### src/rtl/alu_issue_scheduler_pkg.sv
// Shared types and opcode constants for the ALU issue scheduler and control unit.
package alu_sched_pkg;

  localparam int unsigned NUM_REGS_DEFAULT = 8;
  localparam int unsigned REG_W            = $clog2(NUM_REGS_DEFAULT);
  localparam int unsigned OPC_W            = 3;

  typedef logic [OPC_W-1:0] opcode_t;
  typedef logic [REG_W-1:0] reg_idx_t;

  localparam opcode_t OP_NOP = 3'b000;
  localparam opcode_t OP_ADD = 3'b001;
  localparam opcode_t OP_SUB = 3'b010;
  localparam opcode_t OP_AND = 3'b011;
  localparam opcode_t OP_OR  = 3'b100;

  typedef struct packed {
    opcode_t  opcode;
    reg_idx_t rd;
    reg_idx_t rs1;
    reg_idx_t rs2;
  } instr_t;

  // ALU ops read rs1/rs2 and write rd; everything else carries no operands.
  function automatic logic is_alu_op(input opcode_t op);
    return (op >= OP_ADD) && (op <= OP_OR);
  endfunction

  function automatic logic is_illegal_op(input opcode_t op);
    return op > OP_OR;
  endfunction

endpackage

### src/rtl/alu_issue_scheduler_if.sv
// Fetch-side handshake plus issue and writeback buses of the scheduler.
interface alu_issue_scheduler_if;
  import alu_sched_pkg::*;

  logic     in_valid;
  logic     in_ready;
  opcode_t  in_opcode;
  reg_idx_t in_rd;
  reg_idx_t in_rs1;
  reg_idx_t in_rs2;

  logic     issue_valid;
  opcode_t  issue_opcode;
  reg_idx_t issue_rd;
  reg_idx_t issue_rs1;
  reg_idx_t issue_rs2;

  logic     wb_valid;
  reg_idx_t wb_rd;

  modport master (
    output in_valid, in_opcode, in_rd, in_rs1, in_rs2,
    input  in_ready,
    input  issue_valid, issue_opcode, issue_rd, issue_rs1, issue_rs2,
    input  wb_valid, wb_rd
  );

  modport slave (
    input  in_valid, in_opcode, in_rd, in_rs1, in_rs2,
    output in_ready,
    output issue_valid, issue_opcode, issue_rd, issue_rs1, issue_rs2,
    output wb_valid, wb_rd
  );

endinterface

### src/rtl/alu_issue_scheduler_fifo.sv
// Synchronous instruction FIFO with flush; caller never pushes when full or pops when empty.
module sched_fifo
  import alu_sched_pkg::*;
#(
  parameter  int unsigned DEPTH = 4,
  localparam int unsigned PTR_W = $clog2(DEPTH),
  localparam int unsigned CNT_W = PTR_W + 1
) (
  input  logic             clk,
  input  logic             rst_n,
  input  logic             push,
  input  instr_t           push_data,
  input  logic             pop,
  input  logic             flush,
  output instr_t           head,
  output logic [CNT_W-1:0] count
);

  instr_t           mem [DEPTH];
  logic [PTR_W-1:0] wr_ptr;
  logic [PTR_W-1:0] rd_ptr;

  assign head = mem[rd_ptr];

  // Pointers and entry count; flush drops every queued entry.
  always_ff @(posedge clk or negedge rst_n) begin
    if (!rst_n) begin
      wr_ptr <= '0;
      rd_ptr <= '0;
      count  <= '0;
    end else if (flush) begin
      wr_ptr <= '0;
      rd_ptr <= '0;
      count  <= '0;
    end else begin
      if (push) wr_ptr <= wr_ptr + PTR_W'(1);
      if (pop)  rd_ptr <= rd_ptr + PTR_W'(1);
      count <= count + CNT_W'(push) - CNT_W'(pop);
    end
  end

  // Entry storage, written on accepted pushes only.
  always_ff @(posedge clk) begin
    if (push && !flush) mem[wr_ptr] <= push_data;
  end

endmodule

### src/rtl/alu_issue_scheduler.sv
// In-order ALU issue scheduler: FIFO, register scoreboard and fixed-latency writeback tracking.
module alu_issue_scheduler
  import alu_sched_pkg::*;
#(
  parameter  int unsigned DEPTH    = 4,
  parameter  int unsigned NUM_REGS = NUM_REGS_DEFAULT,
  parameter  int unsigned ALU_LAT  = 2,
  localparam int unsigned CNT_W    = $clog2(DEPTH) + 1
) (
  input  logic                  clk,
  input  logic                  rst_n,
  input  logic                  flush,
  alu_issue_scheduler_if.slave  bus,
  output logic [CNT_W-1:0]      occupancy,
  output logic [15:0]           stall_cnt,
  output logic                  illegal_seen
);

  instr_t                        head;
  instr_t                        push_data;
  logic [CNT_W-1:0]              count;
  logic                          head_valid;
  logic                          head_alu;
  logic                          push;
  logic                          illegal_in;
  logic                          blocked;
  logic                          issue_go;
  logic [NUM_REGS-1:0]           pending_q;
  logic [NUM_REGS-1:0]           pending_d;
  logic [NUM_REGS-1:0]           release_mask;
  logic [NUM_REGS-1:0]           pending_eff;
  logic [ALU_LAT-1:0]            pipe_v;
  logic [ALU_LAT-1:0][REG_W-1:0] pipe_rd;

  assign bus.in_ready = (count < CNT_W'(DEPTH)) && !flush;
  assign push         = bus.in_valid && bus.in_ready;
  assign illegal_in   = is_illegal_op(bus.in_opcode);
  assign push_data    = '{opcode: illegal_in ? OP_NOP : bus.in_opcode,
                          rd: bus.in_rd, rs1: bus.in_rs1, rs2: bus.in_rs2};
  assign head_valid   = (count != '0);
  assign head_alu     = is_alu_op(head.opcode);
  assign occupancy    = count;

  sched_fifo #(.DEPTH(DEPTH)) u_fifo (
    .clk       (clk),
    .rst_n     (rst_n),
    .push      (push),
    .push_data (push_data),
    .pop       (issue_go),
    .flush     (flush),
    .head      (head),
    .count     (count)
  );

  // Hazard check against pending regs, releasing the register whose writeback lands next cycle.
  always_comb begin
    release_mask = '0;
    if (pipe_v[ALU_LAT-1]) release_mask[pipe_rd[ALU_LAT-1]] = 1'b1;
    pending_eff = pending_q & ~release_mask;
    blocked     = head_alu && (pending_eff[head.rs1] || pending_eff[head.rs2] ||
                               pending_eff[head.rd]);
    issue_go    = head_valid && !blocked && !flush;
    pending_d   = pending_eff;
    if (issue_go && head_alu) pending_d[head.rd] = 1'b1;
  end

  // Registered issue port; fields hold while nothing issues.
  always_ff @(posedge clk or negedge rst_n) begin
    if (!rst_n) begin
      bus.issue_valid  <= 1'b0;
      bus.issue_opcode <= OP_NOP;
      bus.issue_rd     <= '0;
      bus.issue_rs1    <= '0;
      bus.issue_rs2    <= '0;
    end else begin
      bus.issue_valid <= issue_go;
      if (issue_go) begin
        bus.issue_opcode <= head.opcode;
        bus.issue_rd     <= head.rd;
        bus.issue_rs1    <= head.rs1;
        bus.issue_rs2    <= head.rs2;
      end
    end
  end

  // Scoreboard of destination registers with writes in flight.
  always_ff @(posedge clk or negedge rst_n) begin
    if (!rst_n) pending_q <= '0;
    else        pending_q <= pending_d;
  end

  // Writeback shift pipeline; stage 0 lines up with issue_valid.
  always_ff @(posedge clk or negedge rst_n) begin
    if (!rst_n) begin
      pipe_v       <= '0;
      pipe_rd      <= '0;
      bus.wb_valid <= 1'b0;
      bus.wb_rd    <= '0;
    end else begin
      pipe_v[0]  <= issue_go && head_alu;
      pipe_rd[0] <= head.rd;
      for (int unsigned i = 1; i < ALU_LAT; i++) begin
        pipe_v[i]  <= pipe_v[i-1];
        pipe_rd[i] <= pipe_rd[i-1];
      end
      bus.wb_valid <= pipe_v[ALU_LAT-1];
      if (pipe_v[ALU_LAT-1]) bus.wb_rd <= pipe_rd[ALU_LAT-1];
    end
  end

  // Saturating stall counter and sticky illegal-opcode flag.
  always_ff @(posedge clk or negedge rst_n) begin
    if (!rst_n) begin
      stall_cnt    <= '0;
      illegal_seen <= 1'b0;
    end else begin
      if (head_valid && blocked && (stall_cnt != 16'hFFFF)) stall_cnt <= stall_cnt + 16'd1;
      if (push && illegal_in) illegal_seen <= 1'b1;
    end
  end

endmodule

### src/flat_wrapper.sv
// flat-port wrapper written by rule: the top's interface ports become plain ports
module alu_issue_scheduler_flat import alu_sched_pkg::*;
#(
  parameter  int unsigned DEPTH    = 4,
  parameter  int unsigned NUM_REGS = NUM_REGS_DEFAULT,
  parameter  int unsigned ALU_LAT  = 2,
  localparam int unsigned CNT_W    = $clog2(DEPTH) + 1
)
  (clk, rst_n, flush, occupancy, stall_cnt, illegal_seen, bus_in_valid, bus_in_opcode, bus_in_rd, bus_in_rs1, bus_in_rs2, bus_in_ready, bus_issue_valid, bus_issue_opcode, bus_issue_rd, bus_issue_rs1, bus_issue_rs2, bus_wb_valid, bus_wb_rd);
  alu_issue_scheduler_if bus_i ();
  input  logic clk;
  input  logic rst_n;
  input  logic flush;
  output logic [CNT_W-1:0] occupancy;
  output logic [15:0] stall_cnt;
  output logic illegal_seen;
  input wire logic [$bits(bus_i.in_valid)-1:0] bus_in_valid;
  input wire logic [$bits(bus_i.in_opcode)-1:0] bus_in_opcode;
  input wire logic [$bits(bus_i.in_rd)-1:0] bus_in_rd;
  input wire logic [$bits(bus_i.in_rs1)-1:0] bus_in_rs1;
  input wire logic [$bits(bus_i.in_rs2)-1:0] bus_in_rs2;
  output wire logic [$bits(bus_i.in_ready)-1:0] bus_in_ready;
  output wire logic [$bits(bus_i.issue_valid)-1:0] bus_issue_valid;
  output wire logic [$bits(bus_i.issue_opcode)-1:0] bus_issue_opcode;
  output wire logic [$bits(bus_i.issue_rd)-1:0] bus_issue_rd;
  output wire logic [$bits(bus_i.issue_rs1)-1:0] bus_issue_rs1;
  output wire logic [$bits(bus_i.issue_rs2)-1:0] bus_issue_rs2;
  output wire logic [$bits(bus_i.wb_valid)-1:0] bus_wb_valid;
  output wire logic [$bits(bus_i.wb_rd)-1:0] bus_wb_rd;
  assign bus_i.in_valid = bus_in_valid;
  assign bus_i.in_opcode = bus_in_opcode;
  assign bus_i.in_rd = bus_in_rd;
  assign bus_i.in_rs1 = bus_in_rs1;
  assign bus_i.in_rs2 = bus_in_rs2;
  assign bus_in_ready = bus_i.in_ready;
  assign bus_issue_valid = bus_i.issue_valid;
  assign bus_issue_opcode = bus_i.issue_opcode;
  assign bus_issue_rd = bus_i.issue_rd;
  assign bus_issue_rs1 = bus_i.issue_rs1;
  assign bus_issue_rs2 = bus_i.issue_rs2;
  assign bus_wb_valid = bus_i.wb_valid;
  assign bus_wb_rd = bus_i.wb_rd;
  alu_issue_scheduler #(.DEPTH(DEPTH), .NUM_REGS(NUM_REGS), .ALU_LAT(ALU_LAT)) u_core (.clk(clk), .rst_n(rst_n), .flush(flush), .bus(bus_i), .occupancy(occupancy), .stall_cnt(stall_cnt), .illegal_seen(illegal_seen));
endmodule
### config.mk
export PLATFORM = ihp-sg13g2
export DESIGN_NAME = alu_issue_scheduler_flat
export DESIGN_NICKNAME = d
export VERILOG_FILES = /design/src/rtl/alu_issue_scheduler_pkg.sv /design/src/rtl/alu_issue_scheduler_if.sv /design/src/rtl/alu_issue_scheduler_fifo.sv /design/src/rtl/alu_issue_scheduler.sv /design/src/flat_wrapper.sv
export SDC_FILE = /design/constraint.sdc
export NUM_CORES = 1
export LEC_CHECK = 0
export BUFFER_PORTS_ARGS = -buffer_cell sg13g2_buf_2
export CAP_MARGIN = 20
export CORE_ASPECT_RATIO = 1.1
export CORE_MARGIN = 25
export CORE_UTILIZATION = 30
export DETAILED_ROUTE_END_ITERATION = 7
export HOLD_SLACK_MARGIN = 0.1
export PLACE_DENSITY_LB_ADDON = 0.15
export SLEW_MARGIN = 20
export SYNTH_ARGS = -nofsm -noshare
export SYNTH_HDL_FRONTEND = slang
export SYNTH_SLANG_ARGS = --single-unit
### constraint.sdc
create_clock -name clk -period 1.9 [get_ports clk]
set_input_delay 0.095 -clock clk [delete_from_list [all_inputs] [get_ports clk]]
set_output_delay 0.095 -clock clk [all_outputs]
set_load 0.005 [all_outputs]
# == After elaboration in Yosys (flattened, before gate mapping) ==
# Memories as Yosys holds them, arrays and structs flattened.
# Index checks and enable logic that the tools add are counted.
# Widths: inputs -> output; s select.
# op_classes
addsub,5
magnitude_cmp,10
eq_ne,1
n_mux,20
n_bitwise,3
n_reduce_logical,20
# op_table
op,count
$add 16x1->16 const B,1
$lt 3x4->1 const B,4
$mux 8,2
$ne 16x16->1 const B,1
$logic_and 1x1->1,13
$bmux 1 s3,3
$ge 3x1->1 const B,3
$and 8x8->8,1
$mux 2,4
$not 8->8,1
$or 8x8->8,1
$mux 1,7
$demux 1 s3,2
$mux 3,2
$add 2x1->2 const B,2
$reduce_bool 2->1,2
$add 3x1->3,1
$gt 3x3->1 const B,1
$le 3x3->1 const B,1
$lt 3x3->1 const B,1
$reduce_bool 3->1,1
$sub 3x1->3,1
$logic_not 1->1,2
$logic_or 1x1->1,2
# totals
reg_bits,57
ram_bits,48
inputBits,16
out_inout_bits,38
wordCells,76
mem_count,1
# mem_list
name,depth,word_bits,rd,rd_clocked_by_memory_dff,wr,line_no,source
u_core.u_fifo.mem,4,12,1,0,1,alu_issue_scheduler_fifo.sv:19,instr_t mem [DEPTH];

# == Depth between registers and ports, before layout ==
# Gate-level depths: netlist of run 1.
# logic_depth
ltp_word,17
ltp_mapped,14
depth_no_buf,9

# == Cells and area by module ==
# Synthesis of run 1 repeated with hierarchy kept, for this count alone.
# hier_totals
hier_cells,379
hier_area_um2,8973.9
# by_module_without_submodules
mod,n_inst,cells_each,area_per_inst_um2,seq_area_each_um2
sched_fifo,1,156,4575.9,2694.4
alu_issue_scheduler,1,223,4398.0,2449.4

# == Least setup slack after synthesis of run 1 ==
# Ideal clock, no wire load.
# synth_path
path_type,reg2reg
startpoint,reg u_core.u_fifo.rd_ptr[0]
endpoint,reg u_core.stall_cnt[13]
setup_ps,123
arrival_time_ps,1667
t_required_ps,1777
slack_ps,109
stages_incl_launch_ff,15
n_path_buf,5
period_less_slack_ps,1791
path_cell_list,dfrbpq_1 buf_16 mux4_1 buf_4 mux2_1 inv_1 nor4_1 nor4_2 nand4_1 buf_4 nand3b_1 buf_4 buf_4 nand3b_1 xnor2_1
# synth_via
elab_chain_cells,8
word_cells_on_any_way,15
cone_classes,order compare (2); mux (6); reduce/logical (6); memory (1)
# synth_lines
element,line_no,source
from (decl),alu_issue_scheduler_fifo.sv:21,logic [PTR_W-1:0] rd_ptr;
from (signal assigned),alu_issue_scheduler_fifo.sv:37,if (pop) rd_ptr <= rd_ptr + PTR_W'(1);
$mem_v2 4x12 (*),-,
$bmux 1 s3,alu_issue_scheduler.sv:60,blocked = head_alu && (pending_eff[head.rs1] || pending_eff[head.rs2] ||
$mux 1 (not written as such),alu_issue_scheduler.sv:60,
$logic_or 1x1->1 (2 in series),alu_issue_scheduler.sv:60,
$logic_and 1x1->1 (*),alu_issue_scheduler.sv:60,
$logic_and 1x1->1 (*) (2 in series),alu_issue_scheduler.sv:117,if (head_valid && blocked && (stall_cnt != 16'hFFFF)) stall_cnt <= stall_cnt + 16'd1;
to (signal assigned),alu_issue_scheduler.sv:117,
to (decl),alu_issue_scheduler.sv:15,"output logic [15:0] stall_cnt,"
# Mark *: on every way between the ends. The rest lies on a longest branch, timed or not. The select of a mux whose other input is x is not followed.
# A chain may end at the register's enable or synchronous reset.

# == Final worst setup path of run 1 ==
# layout_path
startpoint,reg u_core.u_fifo.rd_ptr[0]
endpoint,reg u_core.u_fifo.count[1]
# layout_via
elab_chain_cells,11
word_cells_on_any_way,18
cone_classes,add/sub (1); order compare (2); mux (7); reduce/logical (7); memory (1)
# layout_lines
element,line_no,source
$mem_v2 4x12 (*),-,
$bmux 1 s3,alu_issue_scheduler.sv:60,
$mux 1 (not written as such),alu_issue_scheduler.sv:60,
$logic_or 1x1->1 (2 in series),alu_issue_scheduler.sv:60,
$logic_and 1x1->1 (*),alu_issue_scheduler.sv:60,
$logic_not 1->1 (*),alu_issue_scheduler.sv:62,issue_go = head_valid && !blocked && !flush;
$logic_and 1x1->1 (*) (2 in series),alu_issue_scheduler.sv:62,
$sub 3x1->3 (*),alu_issue_scheduler_fifo.sv:38,count <= count + CNT_W'(push) - CNT_W'(pop);
$mux 3 (*),alu_issue_scheduler_fifo.sv:31,end else if (flush) begin
to (signal assigned),alu_issue_scheduler_fifo.sv:38,
to (decl),alu_issue_scheduler_fifo.sv:16,output logic [CNT_W-1:0] count
# Marks and branches as above.

==> metrics.md, run 1 <==
| Metric | Value |
|---|---|
| WS Path Type | `register to register` |
| Max Fanout on Critical Path | `8` |
| Share of post-route cells with drive strength above 1 | `0.216` |
| Fin worst setup slack | `-0.0872 ns` |
| Tot GR Track Use | `0.0440` |
| Layout area overhead | `25.1%` |
| Largest family of logic cells by synthesized area | `multiplexers` |
| FF-to-FF End | `u_core.u_fifo.count[1]` |
| Setup TNS Final | `-1.09 ns` |
| Synth area leader | `dfrbpq_1` |
| I/O Buffers | `53` |
| Initial core utilization | `0.305` |
| Final number of setup-violating endpoints | `34` |
| Clock-pin slew on the worst setup and hold paths | `0.03 ns` |
| Hold Path End | `u_core.pipe_rd[5]` |
| Yosys top cell area share | `0.562` |
| Crit share post-route | `1.05` |
| Cell Area, Synth | `0.00915 sq mm` |
| Hold Path Origin | `u_core.pipe_rd[2]` |
| Vias in the first global route | `3737` |
| R2R setup slack | `-0.09 ns` |
| Xor and xnor area share after synthesis | `0.0365` |
| Ant diodes | `0` |
| Leak pwr | `1.24 uW` |
| Switching portion of total power | `0.216` |
| Pwr dens | `slightly below 700 mW/mm^2` |
| Die H | `roughly 230 um` |
| Synth area leaders | `dfrbpq_1 (56%), mux2_1 (13%), mux4_1 (5.0%)` |
| Syn Area/Cell | `23.6 sq um` |
| Antenna violations before repair | `0` |
| Clock power share | `0.242` |
| Sequential Power Share | `0.501` |
| Endpoints failing hold | `0` |
| Top_reg_cell synth | `dfrbpq_1` |
| Cell internal pwr | `6230 uW` |
| Status | `finished with violations` |
| Largest net degree at the start of global routing | `17` |
| Synthesized instance count | `about 390` |
| Maxcap violations | `0` |
| TritonCTS clock tree | `done` |
| Tot Pwr | `7940 uW` |
| Max-slew headroom | `0.838` |
| Commonest cells post-synth | `dfrbpq_1 (105), mux2_1 (68), o21ai_1 (22)` |
| RR Startpoint | `u_core.u_fifo.rd_ptr[0]` |
| Register Area | `slightly above 0.005 sq mm` |
| # Taps | `0` |
| Fmax | `between 0.5 and 0.6 GHz` |
| Vias per cell | `5.80` |
| Yosys warnings | `1` |
| DRT iter0 DRCs | `86` |
| Tmin final | `~2.0 ns` |
| Critical Path Sink Type | `register` |
| Logic pwr share | `0.257` |
| Hold Crit Class | `register to register` |
| CTS root buf | `buf_8` |
| Synthesis-stage register bit count | `105` |
| First-pass GRT wire length | `25100 um` |
| DIE WIDTH | `217 um` |
| Vias | `3337` |
| Peak VDD IR | `~0.0066 V` |
| TritonRoute pass-1 iters | `4` |
| Nets | `between 500 and 600` |
| Pins Over Slew Limit | `0` |
| Max-fanout violation count | `1` |
| Area of the multi-input gates | `about 0.0036 sq mm` |
| Total length of routed wires | `about 16000 um` |
| Grt ovf | `0` |
| I/O pin count | `54` |
| Clock Latency Late Sink | `0.31 ns` |
| Antenna Violating Nets Remaining | `0` |
| Post-synthesis simple-gate area fraction | `0.121` |
| Max Buffers Root-to-Sink | `2` |
| CTS H-tree depth | `4` |
| Failing checks | `max-fanout violations, negative setup slack` |
| Worst slack at placement | `-0.171 ns` |
| Worst reg-to-reg path cell count | `14` |
| Arrival @ worst endpoint | `2.18 ns` |
| Clock skew | `roughly 0.012 ns` |
| Detailed Place HPWL | `12300 um` |
| Total CTS buffers | `17` |
| DRC viols | `0` |
| Fillers | `1830` |
| Origin of the worst setup path | `u_core.u_fifo.rd_ptr[0]` |
| Startpoint types | `register` |
| Core area | `0.0300 sq mm` |
| NetSw | `roughly 1700 uW` |
| Req. time, crit path | `2.09 ns` |
| Compound-Gate Fraction of Synth Area | `0.0369` |
| Mux share of post-synthesis cell area | `0.191` |
| Post-synthesis sequential area ratio | `0.562` |
| Row count | `48` |
| Die area | `between 0.05 and 0.06 sq mm` |
| CTS Sinks | `around 110` |
| Placer Congestion | `0.523` |
| Most frequent cell after synthesis | `dfrbpq_1` |
| Hold path depth | `0` |
| WL per Instance | `28.2 um` |
| Worst slew pin tran | `0.407 ns` |
| Synth cell types | `37` |
| Unrepaired setup endpoints after global routing | `yes` |
[final cells by class]
type | count | area share
inverter | 13 | 0.00618
clock inverter | 7 | 0.00333
sequential | 105 | 0.450
timing repair buffer | 140 | 0.134
clock buffer | 17 | 0.0655
multi-input combinational | 245 | 0.311
tie | 48 | 0.0304
[critical path, cell delays in order (launching register included)]
cell and delay [ns]:
dfrbpq_2 0.21, buf_16 0.09, mux4_1 0.26, buf_8 0.10, mux2_1 0.14, nand4_1 0.06, o21ai_1 0.06, a221oi_1 0.16
nand4_1 0.21, buf_8 0.13, buf_1 0.08, buf_8 0.08, a221oi_1 0.13, or3_1 0.12, a21oi_1 0.05
[worst max-delay path by stage]
stage	endpoint	slack (ns)
2_1_floorplan	u_core.stall_cnt[13]	0.11
3_3_place_gp	u_core.u_fifo.count[0]	-0.13
3_5_place_dp	u_core.u_fifo.count[0]	-0.17
4_1_cts	u_core.pending_q[5]	-0.05
5_1_grt	u_core.pending_q[7]	-0.20
6_report	u_core.u_fifo.count[1]	-0.09
[stage by stage]
step / area (sq um) / std cells / hold slack, ns / utilization
finish: 11400 / 575 / 0.191 / 0.381
global route: 11400 / 575 / 0.191 / 0.381
CTS: 11300 / 568 / 0.188 / 0.375
detailed placement: 10100 / 520 / 0.185 / 0.337
global placement: 10100 / 520 / 0.188 / 0.337
floorplan: 9490 / 435 / 0.171 / -
[sequential cells by signal, indices dropped and copies added, names as in the netlist]
| register | cells |
|---|---|
| u_core.u_fifo.mem | 48 |
| u_core.stall_cnt | 16 |
| u_core.pending_q | 8 |
| u_core.pipe_rd | 6 |
| u_core.bus.issue_opcode | 3 |
| u_core.bus.issue_rd | 3 |
| u_core.bus.issue_rs1 | 3 |
| u_core.bus.issue_rs2 | 3 |
| u_core.bus.wb_rd | 3 |
| u_core.u_fifo.count | 3 |
| u_core.pipe_v | 2 |
| u_core.u_fifo.rd_ptr | 2 |
| u_core.u_fifo.wr_ptr | 2 |
| u_core.bus.issue_valid | 1 |
| u_core.bus.wb_valid | 1 |
| u_core.illegal_seen | 1 |
[per-layer routing]
layer	routed length, um	track usage	vias up
Metal5	0	0	-
Metal4	156	0.000955	0
Metal3	7740	0.0768	24
Metal2	8310	0.101	1523
Metal1	-	-	1790
[layout by cell type (no fill, tap or decap), types with 7 or more instances in the layout]
master,instances
mux2_1,68
nand3b_1,7
nor4_2,8
nand2_1,14
nor3_1,7
xor2_1,7
tiehi,48
inv_1,20
buf_16,17
xnor2_1,16
buf_1,42
buf_2,64
buf_8,12
mux4_1,12
o21ai_1,22
dlygate4sd3_1,16
nor2_1,17
dfrbpq_1,104
nand2b_1,7
nor2b_1,10
[power groups by stage]
stage	Combinational, uW	Clock [uW]	Sequential [uW]
6_report	2040	1920	3980
5_1_grt	2210	2050	4030
4_1_cts	1890	1960	3990
3_5_place_dp	1800	0	4010
3_3_place_gp	1790	0	4010
2_1_floorplan	1360	0	3920
[cells by family (layout without fill, tap and decap cells)]
group | after synthesis | count (layout)
AO/OA/AOI/OAI | 33 | 33
XOR/XNOR | 23 | 23
buffers and inverters | 37 | 177
flip-flops | 105 | 105
multiplexers | 83 | 83
other | 1 | 48
AND/OR/NAND/NOR | 106 | 106
[what timing repair did]
| item | CTS | global route |
|---|---|---|
| endpoints found under the hold margin | 50 | 0 |
| pin swaps | 5 | 12 |
| setup endpoints to repair | 40 | 42 |
| gates resized for setup | 9 | 15 |
| setup buffers | 8 | 7 |
| hold buffers | 16 | 0 |
Power figures use the tool's default switching activity.
==> run 2: changes to the inputs <==
clock period = 2.5 ns   (was 1.9 ns; I/O delays follow)
==> run 2 against run 1 <==
Against the previous run: the run ends with max-fanout violations unresolved; non-clock buffer count is 42 lower; sequential cell count is the same; total power decreased by 28%; sequential share of layout area rose by 2.4 points; hold slack got worse by 0.053 ns; first-iteration DRC count grew 78%; combinational power down 39%; clock power decreased by 24%; cell area is 5.2% lower; count of clock-buffer cells in the layout did not move; fmax decreased by 13%; sequential power down 24%; critical path type unchanged.
==> metrics.md, run 2 (same netlist as run 1, synthesis figures left out) <==
| Metric | Value |
|---|---|
| Status | `finished with violations` |
| Failing checks | `max-fanout violations` |
| Max reg flops | `48` |
| Commonest cells after routing, fill and taps aside | `dfrbpq_1 (105), mux2_1 (68), buf_2 (57), tiehi (48), buf_1 (24)` |
| Metal3 WL | `about 7700 um` |
| Placer Congestion | `0.517` |
| Pwr dens | `530 mW/mm^2` |
| Pins Over Slew Limit | `0` |
| Vias in the first global route | `about 3600` |
| CTS Sinks | `~110` |
| Share of post-route cells with drive strength above 1 | `0.180` |
| Clock skew | `0.00546 ns` |
| Commonest non-fill, non-tap cell in the layout | `dfrbpq_1` |
| Max-slew headroom | `0.788` |
| Req. time, crit path | `2.68 ns` |
| I/O Buffers | `between 50 and 60` |
| WL per Instance | `30.5 um` |
| Max Fanout on Critical Path | `8` |
| Largest net degree at the start of global routing | `17` |
| Setup TNS Final | `0 ns` |
| Top Registers | `u_core.u_fifo.mem x48, u_core.stall_cnt x16, u_core.pending_q x8` |
| Layout area overhead | `18.6%` |
| Fmax | `0.440 GHz` |
| WS Path Type | `register to register` |
| Core area | `0.0300 sq mm` |
| Vias per cell | `slightly above 6` |
| R2R setup slack | `0.23 ns` |
| Endpoints failing hold | `0` |
| Die area | `0.0505 sq mm` |
| DIE WIDTH | `217 um` |
| Total CTS buffers | `17` |
| Clock Latency Late Sink | `0.30 ns` |
| WL Metal2 | `roughly 8500 um` |
| DRT iter0 DRCs | `roughly 150` |
| Nets | `544` |
| Unrepaired setup endpoints after global routing | `no` |
| Arrival @ worst endpoint | `2.45 ns` |
| Placed Cells | `roughly 500` |
| TritonRoute pass-1 iters | `4` |
| Worst reg-to-reg path cell count | `11` |
| I/O pin count | `54` |
| Critical Path Sink Type | `register` |
| TritonCTS clock tree | `done` |
| DRC viols | `0` |
| Ant diodes | `0` |
| Antenna Violating Nets Remaining | `0` |
| Final Non-Filler Cells | `533` |
| Final number of setup-violating endpoints | `0` |
| # Taps | `0` |
| First-pass GRT wire length | `25100 um` |
| Placed cell area | `0.00984 sq mm` |
| Total length of routed wires | `16300 um` |
| Detailed Place HPWL | `12500 um` |
| CTS root buf | `buf_8` |
| Antenna violations before repair | `0` |
| CTS H-tree depth | `4` |
| Clock-pin slew on the worst setup and hold paths | `0.03 ns` |
| Initial core utilization | `0.305` |
| Max Buffers Root-to-Sink | `2` |
| Leak pwr | `between 1 and 1.5 uW` |
| Maxcap violations | `0` |
| Tot GR Track Use | `0.0445` |
| Peak VDD IR | `0.00404 V` |
| Tmin final | `approximately 2.3 ns` |
| Hold path depth | `3` |
| Crit share post-route | `0.909` |
| Row count | `between 40 and 50` |
| Worst slew pin tran | `0.531 ns` |
| Die H | `233 um` |
| Max-fanout violation count | `1` |
| Metal4 Wirelength | `124 um` |
| Fin area | `0.0109 sq mm` |
| Top reg by flops | `u_core.u_fifo.mem` |
| Hold Crit Class | `input pin to register` |
| Grt ovf | `0` |
| Startpoint types | `register` |
| Vias | `around 3200` |
run 2: cell types whose count changed in the layout (fill, tap and decap cells not counted), moves of 2 or more:
| cell | change |
|---|---|
| buf_1 | -18 |
| buf_2 | -7 |
| nor2_1 | +3 |
| buf_4 | -4 |
| nor2_2 | -3 |
| dlygate4sd3_1 | -2 |
| buf_8 | -10 |
run 2: final timing paths:
check / startpoint / end
hold / removal: bus_in_opcode[1] / u_core.u_fifo.mem[3][10]
max in group asynchronous: rst_n / u_core.illegal_seen
setup reg to reg: u_core.u_fifo.rd_ptr[0] / u_core.stall_cnt[11]
hold reg to reg: u_core.pipe_rd[0] / u_core.pipe_rd[3]
setup / recovery: u_core.u_fifo.rd_ptr[0] / u_core.stall_cnt[11]
min in group asynchronous: rst_n / u_core.stall_cnt[10]
run 2: area by class of cell:
cell class | count | area (sq um)
multi-input combinational | 245 | 3530
fill | 1884 | 19200
timing repair buffer | 98 | 973
clock inverter | 7 | 38.1
clock buffer | 17 | 749
sequential | 105 | 5140
inverter | 13 | 70.8
tie | 48 | 348
run 2: report_power, final:
| group | internal (uW) | switching, uW |
|---|---|---|
| logic | 697 | 548 |
| registers | 2850 | 196 |
| clock network | 967 | 496 |
run 2: what timing repair did:
| item | in CTS | in global routing |
|---|---|---|
| setup endpoints to repair | 0 | 0 |
| gates resized for setup | 0 | 0 |
| hold endpoints to repair | 45 | 0 |
| setup buffers | 0 | 0 |
| hold buffers | 14 | 0 |
run 2: metal layers:
layer	vias up	part of all wire	track usage
Metal1	1703	-	-
Metal5	-	0	0
Metal4	0	0.0076	0
Metal3	32	0.47	0.0757
Metal2	1500	0.52	0.105
run 2: critical path, stage by stage, from the launching register on:
cell	delay (ns)
dfrbpq_1	0.25
buf_2	0.22
mux4_1	0.35
or2_1	0.17
nor4_2	0.17
nor4_2	0.06
nand4_1	0.07
buf_2	0.14
nand3b_1	0.27
buf_4	0.17
nor4_2	0.15
xor2_1	0.12
run 2: through the flow:
stage          setup WS [ns]   util  hold slack [ns]  power (uW)
3_5_place_dp           0.224  0.327            0.184        4310
2_1_floorplan          0.709      -            0.184        4020
4_1_cts                0.203  0.361            0.122        5810
3_3_place_gp           0.261  0.327            0.185        4310
5_1_grt               0.0526  0.361            0.127        6000
6_report               0.228  0.361            0.138        5750
==> run 3: changes to the inputs <==
REMOVE_ABC_BUFFERS = 1   (was default)
==> run 3 against run 2 <==
Against the previous run: the flow still finishes with violations (max-fanout violations); cell area decreased by 0.42%; cell count is 0.94% lower; routed wire length down 1.2%; highest routed layer unchanged; hold slack better by 0.010 ns; critical path depth is 1 higher; utilization fell by 0.15 points; largest cell class unchanged.
==> metrics.md, run 3 (same netlist as run 1, synthesis figures left out) <==
| Metric | Value |
|---|---|
| Status | `finished with violations` |
| Failing checks | `max-fanout violations` |
| Hold path depth | `3` |
| Hold Path End | `u_core.u_fifo.mem[3][10]` |
| Clock power share | `0.256` |
| Final number of setup-violating endpoints | `0` |
| Post-cts gate resize count | `0` |
| Clock Latency Late Sink | `just over 0.3 ns` |
| RR Startpoint | `u_core.u_fifo.rd_ptr[0]` |
| Row count | `48` |
| Sequential Power Share | `0.528` |
| Register Area | `slightly above 0.005 sq mm` |
| DIE WIDTH | `217 um` |
| Placed Cells | `490` |
| Crit share post-route | `0.856` |
| Core area | `~0.03 sq mm` |
| Layout area overhead | `18.1%` |
| Tot GR Track Use | `0.0439` |
| Die area | `0.0505 sq mm` |
| Hold Crit Class | `input pin to register` |
| Worst slew pin tran | `0.365 ns` |
| Detailed Place HPWL | `12200 um` |
| Vias | `3199` |
| Peak VDD IR | `roughly 0.0067 V` |
| Max-slew headroom | `0.854` |
| Total length of routed wires | `approximately 16000 um` |
| WL per Instance | `30.5 um` |
| Fillers | `1853` |
| Worst slack at placement | `0.336 ns` |
| Fin area | `0.0108 sq mm` |
| I/O pin count | `54` |
| Maxcap violations | `0` |
| Ant diodes | `0` |
| Max reg flops | `48` |
| Antenna violations before repair | `0` |
| Share of post-route cells with drive strength above 1 | `0.178` |
| Commonest cells after routing, fill and taps aside | `dfrbpq_1 (105), mux2_1 (68), buf_2 (56), tiehi (48), o21ai_1 (22)` |
| Clock-pin slew on the worst setup and hold paths | `0.03 ns` |
| CTS Sinks | `about 110` |
| Top Registers | `u_core.u_fifo.mem x48, u_core.stall_cnt x16, u_core.pending_q x8` |
| Tot Pwr | `5720 uW` |
| DRT iter0 DRCs | `about 120` |
| Placed cell area | `0.00979 sq mm` |
| Pins Over Slew Limit | `0` |
| Hold Path Origin | `bus_in_opcode[1]` |
| Final Non-Filler Cells | `528` |
| Pwr dens | `530 mW/mm^2` |
| Leak pwr | `1.27 uW` |
| Tmin final | `2.14 ns` |
| # Taps | `0` |
| Max Fanout on Critical Path | `8` |
| Commonest non-fill, non-tap cell in the layout | `dfrbpq_1` |
| Worst reg-to-reg path cell count | `12` |
| Max Buffers Root-to-Sink | `2` |
| TritonCTS clock tree | `done` |
| Setup TNS Final | `0 ns` |
| Die H | `233 um` |
| WS Path Type | `register to register` |
| Placer Congestion | `0.492` |
| Total CTS buffers | `17` |
| I/O Buffers | `53` |
| Grt ovf | `0` |
| Startpoint types | `register` |
| Vias per cell | `about 6.1` |
| Arrival @ worst endpoint | `2.33 ns` |
| Unrepaired setup endpoints after global routing | `no` |
| TritonRoute pass-1 iters | `4` |
| Logic pwr share | `0.216` |
| Nets | `539` |
| Fin worst setup slack | `between 0.3 and 0.4 ns` |
| Initial core utilization | `0.305` |
| Clock skew | `0.0154 ns` |
| First-pass GRT wire length | `24700 um` |
| Vias in the first global route | `3472` |
| Fmax | `0.467 GHz` |
| FF-to-FF End | `u_core.stall_cnt[14]` |
| Switching portion of total power | `0.215` |
| DRC viols | `0` |
| Endpoints failing hold | `0` |
| Cell internal pwr | `4490 uW` |
| Max-fanout violation count | `1` |
| Top reg by flops | `u_core.u_fifo.mem` |
| Antenna Violating Nets Remaining | `0` |
| Critical Path Sink Type | `register` |
| Req. time, crit path | `2.68 ns` |
| CTS H-tree depth | `4` |
| R2R setup slack | `~0.36 ns` |
| Largest net degree at the start of global routing | `17` |
| CTS root buf | `buf_8` |
| Area of the multi-input gates | `0.00353 sq mm` |
| NetSw | `1230 uW` |
-- run 3: repair_timing --
item	CTS	global route
setup buffers	0	0
hold endpoints to repair	43	0
hold buffers	14	0
-- run 3: worst max path at each step --
stage / from / endpoint / slack, ns
finish: u_core.u_fifo.rd_ptr[0] / u_core.stall_cnt[14] / 0.36
detailed placement: u_core.u_fifo.rd_ptr[0] / u_core.stall_cnt[8] / 0.34
global route: u_core.u_fifo.rd_ptr[0] / u_core.stall_cnt[14] / 0.19
global placement: u_core.u_fifo.rd_ptr[0] / u_core.stall_cnt[14] / 0.38
CTS: u_core.u_fifo.rd_ptr[0] / u_core.stall_cnt[8] / 0.33
floorplan: u_core.u_fifo.rd_ptr[0] / u_core.stall_cnt[14] / 0.05
-- run 3: through the flow --
step | utilization | hold slack [ns]
2_1_floorplan | - | 0.178
3_3_place_gp | 0.326 | 0.186
3_5_place_dp | 0.326 | 0.184
4_1_cts | 0.360 | 0.133
5_1_grt | 0.360 | 0.164
6_report | 0.360 | 0.148
-- run 3: critical path: stages (launching register included) --
cell	delay [ns]
dfrbpq_1	0.20
buf_8	0.12
mux4_1	0.34
mux2_1	0.18
inv_1	0.04
nor4_1	0.18
nor4_2	0.08
nand4_1	0.08
buf_1	0.16
nand3b_1	0.14
buf_1	0.20
nor2_1	0.13
mux2_1	0.18
-- run 3: layout make-up --
cell class / instances / share of cell area
Sequential cell: 105 / 0.476
Timing Repair Buffer: 93 / 0.0858
Multi-Input combinational cell: 245 / 0.327
Clock inverter: 7 / 0.00353
Inverter: 13 / 0.00655
Clock buffer: 17 / 0.0693
Tie cell: 48 / 0.0322
-- run 3: power groups by stage --
stage	Clock [uW]	Sequential [uW]	Combinational, uW
after detailed placement	0	3040	1250
after global routing	1560	3060	1360
after floorplan	0	3030	828
after CTS	1500	3030	1260
after global placement	0	3050	1240
final	1460	3020	1240
-- run 3: routing by layer --
metal | wire length, um | global-route usage | up-vias
Metal2 | 8410 | 0.105 | 1474
Metal3 | 7510 | 0.0732 | 30
Metal4 | 159 | 0.000694 | 0
Metal1 | - | - | 1695
Metal5 | 0 | 0 | -
